$ cat config.mk
export PLATFORM = ihp-sg13g2
export DESIGN_NAME = kernel_run_ctrl
export DESIGN_NICKNAME = d
export VERILOG_FILES = /design/src/rtl/kernel_run_ctrl.sv
export SDC_FILE = /design/constraint.sdc
export NUM_CORES = 1
export LEC_CHECK = 0
export CAP_MARGIN = 5
export CORE_MARGIN = 20
export CORE_UTILIZATION = 36
export DETAILED_ROUTE_END_ITERATION = 12
export DONT_BUFFER_PORTS = 1
export GPL_TIMING_DRIVEN = 0
export PLACE_DENSITY_LB_ADDON = 0.1
export SLEW_MARGIN = 20
export SYNTH_ARGS = -nofsm -noshare
export SYNTH_HDL_FRONTEND = slang
export SYNTH_SLANG_ARGS = --single-unit
$ cat constraint.sdc
create_clock -name ap_clk -period 1.7 [get_ports ap_clk]
set_clock_uncertainty 0.05 [all_clocks]
set_input_delay 0.085 -clock ap_clk [delete_from_list [all_inputs] [get_ports ap_clk]]
set_output_delay 0.085 -clock ap_clk [all_outputs]
set_load 0.02 [all_outputs]
$ cat src/rtl/kernel_run_ctrl.sv
`default_nettype none
// ============================================================================
//  Module   : kernel_run_ctrl
//  Purpose  : Runs an ap_ctrl_hs kernel NUM_RUNS times after reset, marks the
//             activity window on probe_out, checksums the kernel output stream
//             and reports status plus checksum serially as nibbles.
//  Revision : 1.0 - initial release
// ============================================================================
module kernel_run_ctrl #(
    parameter int NUM_RUNS    = 16,
    parameter int START_DELAY = 64,
    parameter int TIMEOUT     = 1048576,
    parameter int DOUT_W      = 32,
    parameter int CSUM_W      = 32
) (
    input  logic              ap_clk,
    input  logic              ap_rst,
    output logic              ap_start,
    input  logic              ap_ready,
    input  logic              ap_done,
    input  logic              ap_idle,
    input  logic              dout_write,
    input  logic [DOUT_W-1:0] dout_din,
    output logic              probe_out,
    output logic [3:0]        data_out,
    output logic              data_valid,
    output logic [15:0]       run_cnt,
    output logic              err
);

    localparam logic [2:0] c_ST_GAP    = 3'd0;
    localparam logic [2:0] c_ST_START  = 3'd1;
    localparam logic [2:0] c_ST_RUN    = 3'd2;
    localparam logic [2:0] c_ST_REPORT = 3'd3;
    localparam logic [2:0] c_ST_DONE   = 3'd4;

    localparam int c_NIBBLES = CSUM_W / 4;
    localparam int c_GAP_W   = (START_DELAY > 1) ? $clog2(START_DELAY) : 1;
    localparam int c_TO_W    = $clog2(TIMEOUT + 1);
    localparam int c_REP_W   = $clog2(c_NIBBLES + 1);

    localparam logic [c_GAP_W-1:0] c_GAP_LAST = c_GAP_W'(START_DELAY - 1);
    localparam logic [c_TO_W-1:0]  c_TO_LAST  = c_TO_W'(TIMEOUT - 1);
    localparam logic [c_REP_W-1:0] c_REP_LAST = c_REP_W'(c_NIBBLES);

    logic [2:0]         r_state;
    logic [c_GAP_W-1:0] r_gap_cnt;
    logic [c_TO_W-1:0]  r_to_cnt;
    logic [c_REP_W-1:0] r_rep_cnt;
    logic [CSUM_W-1:0]  r_csum;
    logic [15:0]        r_run_cnt;
    logic               r_err;
    logic               r_ap_start;
    logic               r_probe;
    logic [3:0]         r_data_out;
    logic               r_data_valid;

    logic [CSUM_W-1:0]  w_word;
    logic [CSUM_W-1:0]  w_rotl;
    logic [15:0]        w_run_next;
    logic               w_more_runs;
    logic               w_csum_en;
    logic               w_run_done;

    assign w_word      = CSUM_W'(dout_din);
    assign w_rotl      = {r_csum[CSUM_W-2:0], r_csum[CSUM_W-1]};
    assign w_run_next  = (r_run_cnt == 16'hFFFF) ? r_run_cnt : r_run_cnt + 16'd1;
    assign w_more_runs = (int'({16'd0, w_run_next}) < NUM_RUNS);
    assign w_csum_en   = dout_write && ((r_state == c_ST_START) || (r_state == c_ST_RUN));
    // A done sampled together with the accepting ready finishes the run in START.
    assign w_run_done  = ap_done && ((r_state == c_ST_RUN) || ap_ready);

    always_ff @(posedge ap_clk) begin
        if (ap_rst) begin
            r_state      <= c_ST_GAP;
            r_gap_cnt    <= '0;
            r_to_cnt     <= '0;
            r_rep_cnt    <= '0;
            r_csum       <= '0;
            r_run_cnt    <= '0;
            r_err        <= 1'b0;
            r_ap_start   <= 1'b0;
            r_probe      <= 1'b0;
            r_data_out   <= 4'h0;
            r_data_valid <= 1'b0;
        end else begin
            if (w_csum_en) begin
                r_csum <= w_rotl ^ w_word;
            end
            case (r_state)
                c_ST_GAP: begin
                    if (r_gap_cnt != c_GAP_LAST) begin
                        r_gap_cnt <= r_gap_cnt + 1'b1;
                    end else if (ap_idle) begin
                        r_state    <= c_ST_START;
                        r_ap_start <= 1'b1;
                        r_probe    <= 1'b1;
                        r_to_cnt   <= '0;
                    end
                end
                c_ST_START, c_ST_RUN: begin
                    if (w_run_done) begin
                        r_run_cnt  <= w_run_next;
                        r_ap_start <= 1'b0;
                        r_probe    <= 1'b0;
                        if (w_more_runs) begin
                            r_state   <= c_ST_GAP;
                            r_gap_cnt <= '0;
                        end else begin
                            r_state      <= c_ST_REPORT;
                            r_data_valid <= 1'b1;
                            r_data_out   <= 4'h0;
                            r_rep_cnt    <= '0;
                        end
                    end else if (r_to_cnt == c_TO_LAST) begin
                        r_err        <= 1'b1;
                        r_ap_start   <= 1'b0;
                        r_probe      <= 1'b0;
                        r_state      <= c_ST_REPORT;
                        r_data_valid <= 1'b1;
                        r_data_out   <= 4'hE;
                        r_rep_cnt    <= '0;
                    end else begin
                        r_to_cnt <= r_to_cnt + 1'b1;
                        if ((r_state == c_ST_START) && ap_ready) begin
                            r_ap_start <= 1'b0;
                            r_state    <= c_ST_RUN;
                        end
                    end
                end
                c_ST_REPORT: begin
                    // The checksum is final here, so it is shifted out in place.
                    if (r_rep_cnt != c_REP_LAST) begin
                        r_data_out <= r_csum[CSUM_W-1 -: 4];
                        r_csum     <= r_csum << 4;
                        r_rep_cnt  <= r_rep_cnt + 1'b1;
                    end else begin
                        r_data_valid <= 1'b0;
                        r_data_out   <= 4'h0;
                        r_state      <= c_ST_DONE;
                    end
                end
                c_ST_DONE: begin
                    r_state <= c_ST_DONE;
                end
                default: begin
                    r_state <= c_ST_GAP;
                end
            endcase
        end
    end

    assign ap_start   = r_ap_start;
    assign probe_out  = r_probe;
    assign data_out   = r_data_out;
    assign data_valid = r_data_valid;
    assign run_cnt    = r_run_cnt;
    assign err        = r_err;

endmodule
`default_nettype wire

[Word-level counts from Yosys, hierarchy flattened]
Index checks and enable logic that the tools add are counted.
Cells by class
  $add $sub $neg: 4
  magnitude comparators: 1
  equality and inequality tests: 20
  muxes and demuxes: 44
  bitwise gates (word level): 2
  reductions and logical operators: 19
Operator list (count)
  two-way mux 32 bit: 3
  two-way mux 21 bit: 4
  one-hot mux 21 bit (2 select lines): 1
  bitwise XOR 32 bit: 1
  two-way mux 4 bit: 7
  AND reduction 4 bit: 6
  adder 21 x 1 -> 21 bit (second input constant): 1
  == test 21 x 20 -> 1 bit (second input constant): 1
  two-way mux 3 bit: 6
  two-way mux 6 bit: 3
  != test 2 bit (second input constant): 9
  adder 16 x 1 -> 16 bit (second input constant): 1
  == test 16 bit (second input constant): 1
  < comparator 16 x 5 -> 1 bit (second input constant): 1
  two-way mux 16 bit: 1
  one-hot mux 4 bit (2 select lines): 2
  one-hot mux 3 bit (4 select lines): 1
  one-hot mux 6 bit (2 select lines): 1
  two-way mux 1 bit: 11
  != test 4 bit (second input constant): 2
  adder 6 x 1 -> 6 bit (second input constant): 1
  == test 3 x 2 -> 1 bit (second input constant): 2
  != test 3 bit (second input constant): 2
  != test 6 bit (second input constant): 1
  14 further kinds: 21
Word-level totals
  flip-flop bits (word level): 90
  bits of input ports: 38
  output and inout port bits: 24
  word-level logic and storage cells: 101

[Depth between registers and ports, before layout]
Gate-level depths: netlist of the first run.
  word-level depth: 6
  mapped depth: 9
  gate-level depth less buffers: 6

[Worst setup path before layout of the first run]
OpenSTA, ideal clock, no wires.
  path type: reg-to-reg
  start: reg r_to_cnt[5]
  end: reg r_data_out[2] (netlist: data_out[2])
  setup time: 0.139 ns
  arrival time: 1.278 ns
  data required time: 1.511 ns
  path slack: 0.233 ns
  stages on the path, launching flop included: 8
  path buffers: 1
  period minus slack after synthesis: 1.467 ns
  cells stage by stage: dfrbpq_1 -> nand4_1 -> or4_1 -> or4_1 -> a21o_1 -> buf_4 -> and2_2 -> a221oi_1
On the way
  cells in the longest elaborated chain, start to end: 3
Ends and longest elaborated chain
  start, declared: RTL line 48  | logic [c_TO_W-1:0] r_to_cnt;
  start signal, assigned: RTL line 124  | r_to_cnt <= r_to_cnt + 1'b1;
  == test 21 x 20 -> 1 bit: RTL line 115  | end else if (r_to_cnt == c_TO_LAST) begin
  != test 3 bit (no line)
  AND reduction 3 bit (no line)
  end signal, assigned: RTL line 134  | r_data_out <= r_csum[CSUM_W-1 -: 4];
  end, declared: RTL line 55  | logic [3:0] r_data_out;
Every way passes these cells.
A chain may end at the register's enable or synchronous reset.

[Worst setup path in the final report of the first run]
  start: reg r_state[0]
  end: reg r_data_out[3] (netlist: data_out[3])
On the way
  cells in the longest elaborated chain, start to end: 5
  elaborated cells between the ends (all ways): 12
  those cells by class: eq/ne (5); mux (2); reduce/logical (5)
Ends and longest elaborated chain
  start, declared: RTL line 46  | logic [2:0] r_state;
  start signal, assigned: RTL line 75  | r_state <= c_ST_GAP;
  start signal, assigned: RTL line 95  | r_state <= c_ST_START;
  start signal, assigned: RTL line 107  | r_state <= c_ST_GAP;
  == test 3 x 2 -> 1 bit: RTL line 71, 90
  logical OR 1 bit: RTL line 71  | assign w_run_done = ap_done && ((r_state == c_ST_RUN) || ap_ready);
  logical AND 1 bit: RTL line 71
  != test 3 bit (no line) / two-way mux 4 bit (equally long branches)
  AND reduction 3 bit (no line) / one-hot mux 4 bit (2 select lines) (equally long branches)
Several ways; a longest one is shown, not always the timed one.

==> impl_metrics.py, run 1 <==
metrics = {
    "status": {
        "outcome": "finished with violations",
        "violations": "max-fanout violations",
    },
    "grt": {
        "grt_pass1_wl_um": 31500,
        "antenna_found_initial": 0,
        "top_usage_layer": "Metal2",
        "grt_max_degree": 17,
        "grt_usage": 0.0688,
        "grtUsagemetal3": 0.118,
        "metal2_usage": 0.159,
        "grt_overflow": 0,
        "grt_util_metal4": 0.00265,
        "grt_pass1_vias": 4851,
    },
    "logic_synthesis": {
        "syn_avg_cell_area_um2": 15.0,
        "yosys.cell_types.count": 33,
        "synthFlopType": "dfrbpq_1",
        "synth_largest_area_cell": "dfrbpq_1",
        "syn-instance-count": 627,
        "netlist_area_um2": 9390,
        "yosys-top-cells-area": "dfrbpq_1 47%, nand2_1 9.0%, o21ai_1 6.1%",
        "ys_ff_latch": 90,
        "yosysWarnings": 1,
        "yosys.area.top_type_share": 0.469,
        "yosysSeqAreaShare": 0.469,
    },
    "detailed_routing": {
        "viasPerCell": 5.84,
        "drt_wl_total_um": 20300,
        "remaining_drc_errors": 0,
        "drtIter0Drc": 190,
        "vias": 4736,
        "wl_per_cell_um": 25.0,
        "drtAntennaViolNets": 0,
        "drt_pre_antenna_iters": 4,
    },
    "power": {
        "pwr-share-clk": 0.409,
        "power_uw": 5120,
        "p_int_uw": 4360,
        "comb_power_share": 0.030,
        "switching_share": 0.149,
        "seqPwrFrac": 0.561,
        "p_leak_uw": 0.915,
        "power_density_nw_per_um2": 437,
        "switching_power_uw": 763,
        "ir_drop_mv": 26.4,
    },
    "hold_path": {
        "min_to": "err",
        "hold_path_depth": 4,
        "min_path_type": "in2reg",
        "worstHoldStart": "ap_done",
    },
    "setup_path": {
        "setup.worst_path.start_class": "flop",
        "path_cells": "buf_2, buf_2, xor2_1, nand2_2, or4_1, a21o_1, buf_4, and2_2, a221oi_1",
        "criticalPathCategory": "reg2reg",
        "cp-end-kind": "flop",
        "r2r_cells": 9,
        "crit_fanout": 8,
        "critPathBufInv": 3,
        "rr_endpoint": "data_out[3]",
        "timing.rr.start": "r_state[0]",
        "cp_slowest_stage_delay_ns": 0.26,
        "reg2reg_setup_slack_ns": 0.09,
        "crit_family": "simple AND/OR/NAND/NOR gates",
        "crit_required_ns": 1.81,
        "crit_path_frequent_cell": "buf_2",
        "cp_data_arrival_time_ns": 1.72,
        "crit_slowest_cell": "or4_1",
    },
    "sta": {
        "setup_viol": 0,
        "drv_fanout": 1,
        "timing.slew.headroom": 0.817,
        "layout_min_cycle_time_ns": 1.61,
        "hold_violations": 0,
        "fmax_mhz": 619,
        "finalCritPeriodShare": 0.950,
        "tightest_slew_ns": 0.459,
        "whs_ns": 0.0449,
        "finalSetupTns_ns": 0,
        "finalMaxSlewViolations": 0,
    },
    "finish": {
        "nets": 845,
        "n_antenna_cell": 0,
        "final_core_util": 0.458,
        "fillers": 1580,
        "syn2layout_area_growth_pct": 24.9,
        "drive_gt1_frac": 0.0691,
    },
    "die": {
        "die-height_um": 202,
        "rows": 42,
        "start_util": 0.367,
        "die-area_um2": 40600,
        "core-area_um2": 25600,
        "tap_cells": 0,
        "io_pins": 62,
        "die_w_um": 202,
    },
    "placed_design": {
        "dp_hpwl_um": 15800,
        "portBuffers": 0,
        "place_congestion": 0.499,
    },
    "clock_tree": {
        "cts.path.max_buffers": 2,
        "numCtsBuffers": 17,
        "cts-root-buf": "buf_8",
        "cts_sinks": 90,
        "clk_pin_slew_ns": 0.03,
        "insertion_delay_ns": 0.30,
        "htreeDepth": 4,
        "cts_tree": "done",
    },
    "flow_run": {
        "drv_cap": 0,
    },
}
## final cells by class
class | instances | area, um2 | share of cell area
sequential | 90 | 4410 | 0.376
timing repair buffer | 72 | 856 | 0.0730
tie | 90 | 653 | 0.0557
multi-input combinational | 477 | 4600 | 0.392
clock buffer | 17 | 749 | 0.0639
buffer | 45 | 361 | 0.0308
clock inverter | 6 | 32.7 | 0.00278
inverter | 14 | 76.2 | 0.00649
## cell usage after synthesis, types with 3 or more instances
cell / n
o21ai_1: 63
nand2_1: 117
buf_2: 10
nand4_1: 25
nand2b_1: 11
mux2_1: 3
nor2_1: 33
and2_1: 15
inv_1: 14
and4_1: 7
nor4_1: 6
buf_1: 34
nand3b_1: 5
nor3_1: 15
xnor2_1: 32
a21oi_1: 60
xor2_1: 5
nor4_2: 3
a21o_1: 7
a221oi_1: 8
dfrbpq_1: 90
or2_1: 15
nand3_1: 35
## cells by family (layout without fill, tap and decap cells)
kind of cell              count (synthesis)  in the layout  synth area share
buffers and inverters                    59            154            0.0456
xor gates and xnor gates                 37             37            0.0572
other                                     1             90          0.000773
muxes                                     3              3           0.00579
DFF                                      90             90             0.469
AOI/OAI and AO/OA                       140            140             0.143
and+or+nand+nor                         297            297             0.278
## flip-flops by register name, summed over array words and instances, names as in the netlist
signal and flops:
ap_start 1, data_out 4, data_valid 1, err 1, probe_out 1, r_csum 32, r_gap_cnt 6, r_rep_cnt 4
r_state 3, r_to_cnt 21, run_cnt 16
## worst max-delay path by stage
stage	slack (ns)	start	depth (start not counted)	endpoint
2_1_floorplan	0.23	r_to_cnt[5]	7	data_out[2]
3_3_place_gp	-0.02	r_to_cnt[5]	6	r_to_cnt[19]
3_5_place_dp	-0.18	r_state[1]	10	r_csum[30]
4_1_cts	0.007	r_state[0]	11	r_csum[18]
5_1_grt	-0.004	r_state[0]	10	r_to_cnt[13]
6_report	0.09	r_state[0]	9	data_out[3]
## through the flow
stage,area [um2],setup slack [ns],std cells
after global placement,10000,-0.0183,716
after floorplan,10000,0.233,716
after detailed placement,10200,-0.179,744
after global routing,11700,-0.00420,811
after CTS,11600,0.00705,802
final,11700,0.0857,811
## layout by cell type, fill, tap and decap left out, types with 6 or more instances in the layout
cell	n
buf_16	16
nor3_1	15
o21ai_1	63
nand2_1	115
nor2_1	31
buf_1	60
a21oi_1	60
xnor2_1	32
buf_2	19
inv_1	20
nor4_2	6
a21o_1	7
or2_1	15
nand2b_1	11
buf_4	6
dfrbpq_1	90
nand3_1	35
dlygate4sd3_1	32
a221oi_1	8
and4_1	7
and2_1	15
nand4_1	25
tiehi	90
## layer usage
metal	vias to the layer above	wire (um)
Metal1	2509	-
Metal2	2129	10300
Metal3	96	9350
Metal4	2	604
Metal5	-	7
## tightest hold or removal path, delay by kind of cell
kind,cells,cell delay [ns]
AOI/OAI and AO/OA,2,0.17
and+or+nand+nor,2,0.11
## power groups by stage
stage | registers, uW | logic, uW | clock network [uW]
final | 2870 | 153 | 2100
after global routing | 2870 | 170 | 2230
after CTS | 2870 | 151 | 2140
after detailed placement | 2900 | 99.4 | 0
after global placement | 2900 | 91.8 | 0
after floorplan | 2900 | 72.1 | 0
## what timing repair did
action                                  CTS  global route
setup buffers                             3             9
gates resized for setup                  10            14
endpoints found under the setup margin   42            46
endpoints found under the hold margin    32             0
hold buffers                             32             0
pin swaps                                 3             6
cloned                                    0             0
Power figures use the tool's default switching activity.
==> run 2: changes to the inputs <==
--- a/config.mk
+++ b/config.mk
@@ -7,7 +7,7 @@
 export LEC_CHECK = 0
 export CAP_MARGIN = 5
 export CORE_MARGIN = 20
-export CORE_UTILIZATION = 36
+export CORE_UTILIZATION = 51
 export DETAILED_ROUTE_END_ITERATION = 12
 export DONT_BUFFER_PORTS = 1
 export GPL_TIMING_DRIVEN = 0
==> constraint.sdc (replaced) <==
create_clock -name ap_clk -period 2.1 [get_ports ap_clk]
set_clock_uncertainty 0.05 [all_clocks]
set_input_delay 0.105 -clock ap_clk [delete_from_list [all_inputs] [get_ports ap_clk]]
set_output_delay 0.105 -clock ap_clk [all_outputs]
set_load 0.02 [all_outputs]
==> run 2 against run 1 <==
The flow still finishes with violations (max-fanout violations). Sequential share of layout area grew 1.8 points. First-iteration DRC count grew 1.6%. Hold slack gained 0.0021 ns. Combinational power shrank 20%. Total power shrank 32%. Largest power group unchanged.
==> impl_metrics.py, run 2 (synthesis gave the netlist of run 1 again) <==
metrics = {
    "status": {
        "outcome": "finished with violations",
        "violations": "max-fanout violations",
    },
    "setup_path": {
        "crit_fanout": 8,
        "r2r_cells": 10,
        "cp_data_arrival_time_ns": 2.01,
        "crit_slowest_cell": "nor2_1",
        "cp_slowest_stage_delay_ns": 0.23,
        "cp-end-kind": "flop",
        "setup.worst_path.start_class": "flop",
        "timing.rr.start": "r_state[1]",
        "criticalPathCategory": "reg2reg",
        "crit_required_ns": 2.25,
        "crit_path_frequent_cell": "buf_2",
        "rr_endpoint": "data_out[0]",
        "reg2reg_setup_slack_ns": 0.24,
        "path_cells": "buf_2, nor2b_1, nand2_1, nor2_1, buf_2, buf_1, buf_2, buf_1, nand2_1, a21oi_1",
    },
    "clock_tree": {
        "numCtsBuffers": 17,
        "htreeDepth": 4,
        "cts_sinks": 90,
        "cts_tree": "done",
        "cts-root-buf": "buf_4",
        "cts.path.max_buffers": 2,
        "clk_pin_slew_ns": 0.04,
        "insertion_delay_ns": 0.33,
        "cts_setup_buffers": 0,
    },
    "sta": {
        "drv_fanout": 1,
        "hold_violations": 0,
        "finalSetupTns_ns": 0,
        "timing.slew.headroom": 0.830,
        "layout_min_cycle_time_ns": 1.86,
        "finalMaxSlewViolations": 0,
        "rsz0062_at_grt": "false",
        "finalCritPeriodShare": 0.885,
        "setup_viol": 0,
        "tightest_slew_ns": 0.427,
        "fmax_mhz": 538,
    },
    "grt": {
        "grt_pass1_wl_um": 30900,
        "antenna_found_initial": 0,
        "grt_pass1_vias": 4794,
        "grt_usage": 0.0863,
        "grt_max_degree": 17,
        "grt_overflow": 0,
    },
    "detailed_routing": {
        "drtIter0Drc": 193,
        "drtAntennaViolNets": 0,
        "viasPerCell": 5.91,
        "remaining_drc_errors": 0,
        "drt_pre_antenna_iters": 4,
        "wl_per_cell_um": 24.1,
        "vias": 4724,
        "drt_wl_total_um": 19200,
    },
    "finish": {
        "final_core_util": 0.625,
        "drive_gt1_frac": 0.0438,
        "final_common_cell": "nand2_1",
        "syn2layout_area_growth_pct": 19.1,
        "top_register": "r_csum",
        "largest_reg_flops": 32,
        "n_antenna_cell": 0,
        "nets": 833,
        "most-common-layout-cells": "117 x nand2_1, 90 x dfrbpq_1, 90 x tiehi",
    },
    "die": {
        "start_util": 0.525,
        "die_w_um": 176,
        "tap_cells": 0,
        "die-area_um2": 30900,
        "io_pins": 62,
        "core-area_um2": 17900,
        "die-height_um": 176,
        "rows": 35,
    },
    "placed_design": {
        "place_congestion": 0.516,
        "portBuffers": 0,
        "dp_hpwl_um": 15000,
    },
    "hold_path": {
        "min_path_type": "in2reg",
        "min_to": "err",
        "hold_path_depth": 4,
        "worstHoldStart": "ap_done",
    },
    "power": {
        "p_leak_uw": 0.465,
        "power_density_nw_per_um2": 311,
        "ir_drop_mv": 23.7,
    },
    "flow_run": {
        "drv_cap": 0,
    },
}
## run 2: changes by cell type in the layout (fill, tap and decap cells not counted), moves of 3 or more
cell / change
buf_4: -4
buf_2: -9
buf_8: +15
nor4_2: -3
nor4_1: +3
buf_16: -16
## run 2: per-stage QoR
stage	cells	worst slack [ns]	hold WS [ns]	instance area (um2)	power (uW)
after floorplan	716	0.633	0.208	10000	2410
after global placement	716	0.439	0.225	10000	2420
after detailed placement	744	0.251	0.236	10200	2430
after CTS	799	0.237	0.0342	11200	3490
after global routing	799	0.0912	0.0477	11200	3570
final	799	0.240	0.0470	11200	3480
## run 2: power breakdown
part           switching, uW  internal, uW
sequential              1.62          2320
clock                    449           583
combinational           67.4          54.8
## run 2: layout make-up
class	count	area, um2
clock inverters	6	32.7
inverters	14	76.2
plain buffers	45	352
clock buffers	17	392
tie cells	90	653
fillers	955	6720
repair buffers	60	726
multi-input cells	477	4550
flip-flops and latches	90	4410
## run 2: critical path, delay by kind of cell (launching register included)
| kind | cells | cell delay [ns] |
|---|---|---|
| AO/OA/AOI/OAI | 1 | 0.08 |
| buffers and inverters | 5 | 0.77 |
| flip-flops | 1 | 0.17 |
| AND/OR/NAND/NOR | 4 | 0.67 |
## run 2: worst max-delay path by stage
stage,start,endpoint
floorplan,r_to_cnt[5],data_out[2]
global placement,run_cnt[11],data_out[1]
detailed placement,r_state[1],data_out[0]
CTS,r_state[1],data_out[0]
global route,r_state[1],data_out[0]
finish,r_state[1],data_out[0]
## run 2: per-layer routing
layer   routed length (um)  vias up  global-route usage
Metal5                   0        -                   0
Metal4                 595        0            0.000589
Metal3                8840      119               0.141
Metal2                9780     2124               0.212
Metal1                   -     2481                   -
## run 2: timing repair
| action | 4_1_cts | 5_1_grt |
|---|---|---|
| endpoints found under the setup margin | 0 | 0 |
| endpoints found under the hold margin | 32 | 0 |
| hold buffers | 32 | 0 |
| gates resized for setup | 0 | 0 |
==> run 3: changes to the inputs <==
--- a/config.mk
+++ b/config.mk
@@ -10,7 +10,6 @@
 export CORE_UTILIZATION = 51
 export DETAILED_ROUTE_END_ITERATION = 12
 export DONT_BUFFER_PORTS = 1
-export GPL_TIMING_DRIVEN = 0
 export PLACE_DENSITY_LB_ADDON = 0.1
 export SLEW_MARGIN = 20
 export SYNTH_ARGS = -nofsm -noshare
==> run 3 against run 2 <==
The flow still finishes with violations (max-fanout violations). Global-route usage down 0.74 points. Via count down 2.1%. Final area up 1.2%. Flip-flop and latch count stayed put. Die area stayed put. Register-to-register slack worse by 0.11 ns. Sequential share of layout area is 0.47 points lower. Clock power about the same. Total power shrank 1.2%. Largest cell class unchanged. Largest power group unchanged.
==> impl_metrics.py, run 3 (synthesis gave the netlist of run 1 again) <==
metrics = {
    "die": {
        "die-height_um": 176,
        "die-area_um2": 30900,
        "rows": 35,
        "die_w_um": 176,
        "start_util": 0.525,
        "core-area_um2": 17900,
        "tap_cells": 0,
        "io_pins": 62,
    },
    "setup_path": {
        "worst-path-stages": 8,
        "crit_slowest_cell": "dlygate4sd3_1",
        "crit_family": "simple AND/OR/NAND/NOR gates",
        "setup.worst_path.start_class": "flop",
        "path_cells": "nand4_1, nor4_1, a221oi_1, buf_2, a221oi_1, nand2b_1, a21oi_1, dlygate4sd3_1",
        "criticalPathCategory": "reg2reg",
        "cp-end-kind": "flop",
        "cp_data_arrival_time_ns": 2.14,
        "timing.rr.start": "r_to_cnt[11]",
        "critPathBufInv": 2,
        "crit_required_ns": 2.27,
        "cp_slowest_stage_delay_ns": 0.38,
        "r2r_cells": 8,
        "crit_fanout": 7,
        "worstSetupStartpoint": "r_to_cnt[11]",
        "crit_path_frequent_cell": "a221oi_1",
    },
    "sta": {
        "timing.slew.headroom": 0.837,
        "layout_min_cycle_time_ns": 1.97,
        "tightest_slew_ns": 0.409,
        "setup_slack_ns": 0.131,
        "finalMaxSlewViolations": 0,
        "finalCritPeriodShare": 0.938,
        "setup_viol": 0,
        "drv_fanout": 1,
        "whs_ns": 0.0783,
        "hold_violations": 0,
        "fmax_mhz": 508,
    },
    "finish": {
        "most-common-layout-cells": "117 x nand2_1, 90 x dfrbpq_1, 90 x tiehi",
        "drive_gt1_frac": 0.0353,
        "final_common_cell": "nand2_1",
        "fin_cells": 794,
        "n_antenna_cell": 0,
        "fillers": 942,
        "syn2layout_area_growth_pct": 20.6,
        "stdcell_area_um2": 11300,
        "largest_reg_flops": 32,
        "top_register": "r_csum",
        "nets": 828,
    },
    "clock_tree": {
        "htreeDepth": 4,
        "clk_pin_slew_ns": 0.03,
        "cts.path.max_buffers": 2,
        "insertion_delay_ns": 0.34,
        "cts_tree": "done",
        "numCtsBuffers": 17,
        "cts-root-buf": "buf_4",
        "cts_sinks": 90,
    },
    "flow_run": {
        "drv_cap": 0,
    },
    "placed_design": {
        "post-place-ws_ns": 0.382,
        "portBuffers": 0,
        "place_area_um2": 9920,
        "dp_hpwl_um": 12700,
        "place_inst": 702,
        "place_congestion": 0.523,
    },
    "grt": {
        "grt_usage": 0.0789,
        "grt_pass1_wl_um": 28400,
        "grt_overflow": 0,
        "grt_max_degree": 53,
        "grt_pass1_vias": 4637,
        "antenna_found_initial": 0,
    },
    "hold_path": {
        "min_path_type": "in2reg",
        "worstHoldStart": "ap_done",
        "hold_path_depth": 4,
    },
    "detailed_routing": {
        "drtIter0Drc": 200,
        "drtAntennaViolNets": 0,
        "vias": 4624,
        "remaining_drc_errors": 0,
        "drt_wl_total_um": 17900,
        "wl_per_cell_um": 22.6,
        "drt_pre_antenna_iters": 4,
        "viasPerCell": 5.82,
    },
    "power": {
        "power_density_nw_per_um2": 303,
        "p_leak_uw": 0.464,
        "ir_drop_mv": 4.88,
    },
    "status": {
        "outcome": "finished with violations",
        "violations": "max-fanout violations",
    },
}
[run 3: cell types whose count changed in the layout (fill, tap and decap cells not counted), sizes merged]
cell,change
buf,-25
dlygate4sd3,+20
[run 3: power breakdown]
part,switching [uW],total [uW],internal (uW)
Combinational,54.6,101,46.2
Sequential,4.15,2330,2320
Clock,426,1010,583
[run 3: metrics by stage]
stage	power [uW]	util	TNS [ns]
4_1_cts	3460	0.625	0
3_5_place_dp	2400	0.554	0
2_1_floorplan	2410	-	0
3_3_place_gp	2400	0.554	0
5_1_grt	3540	0.632	-0.0198
6_report	3440	0.632	0
[run 3: final timing paths]
kind | end | slack [ns]
max | r_state[1] | 0.13
min | r_to_cnt[9] | 0.08
max reg2reg | r_state[1] | 0.13
min reg2reg | r_to_cnt[20] | 0.23
[run 3: worst min-delay path: cells and delay by family]
| kind | cells | cell delay (ns) |
|---|---|---|
| compound gates | 3 | 0.27 |
| simple gates | 1 | 0.05 |
[run 3: layer usage]
metal | wire length (um) | up-vias | global-route usage
Metal5 | 0 | - | 0
Metal2 | 8940 | 2056 | 0.188
Metal3 | 8440 | 90 | 0.134
Metal1 | - | 2478 | -
Metal4 | 558 | 0 | 0
[run 3: cell type report]
type | count | area [um2] | share of cell area
clock buffer | 17 | 392 | 0.0346
timing repair buffer | 100 | 1210 | 0.107
multi-input combinational | 477 | 4550 | 0.402
inverter | 14 | 76.2 | 0.00673
clock inverter | 6 | 32.7 | 0.00288
tie | 90 | 653 | 0.0577
sequential | 90 | 4410 | 0.389
[run 3: repair_timing]
item | in CTS | in global routing
hold buffers | 52 | 0
hold endpoints to repair | 83 | 0
endpoints found under the setup margin | 0 | 7
setup buffers | 0 | 8
resized for setup | 0 | 1
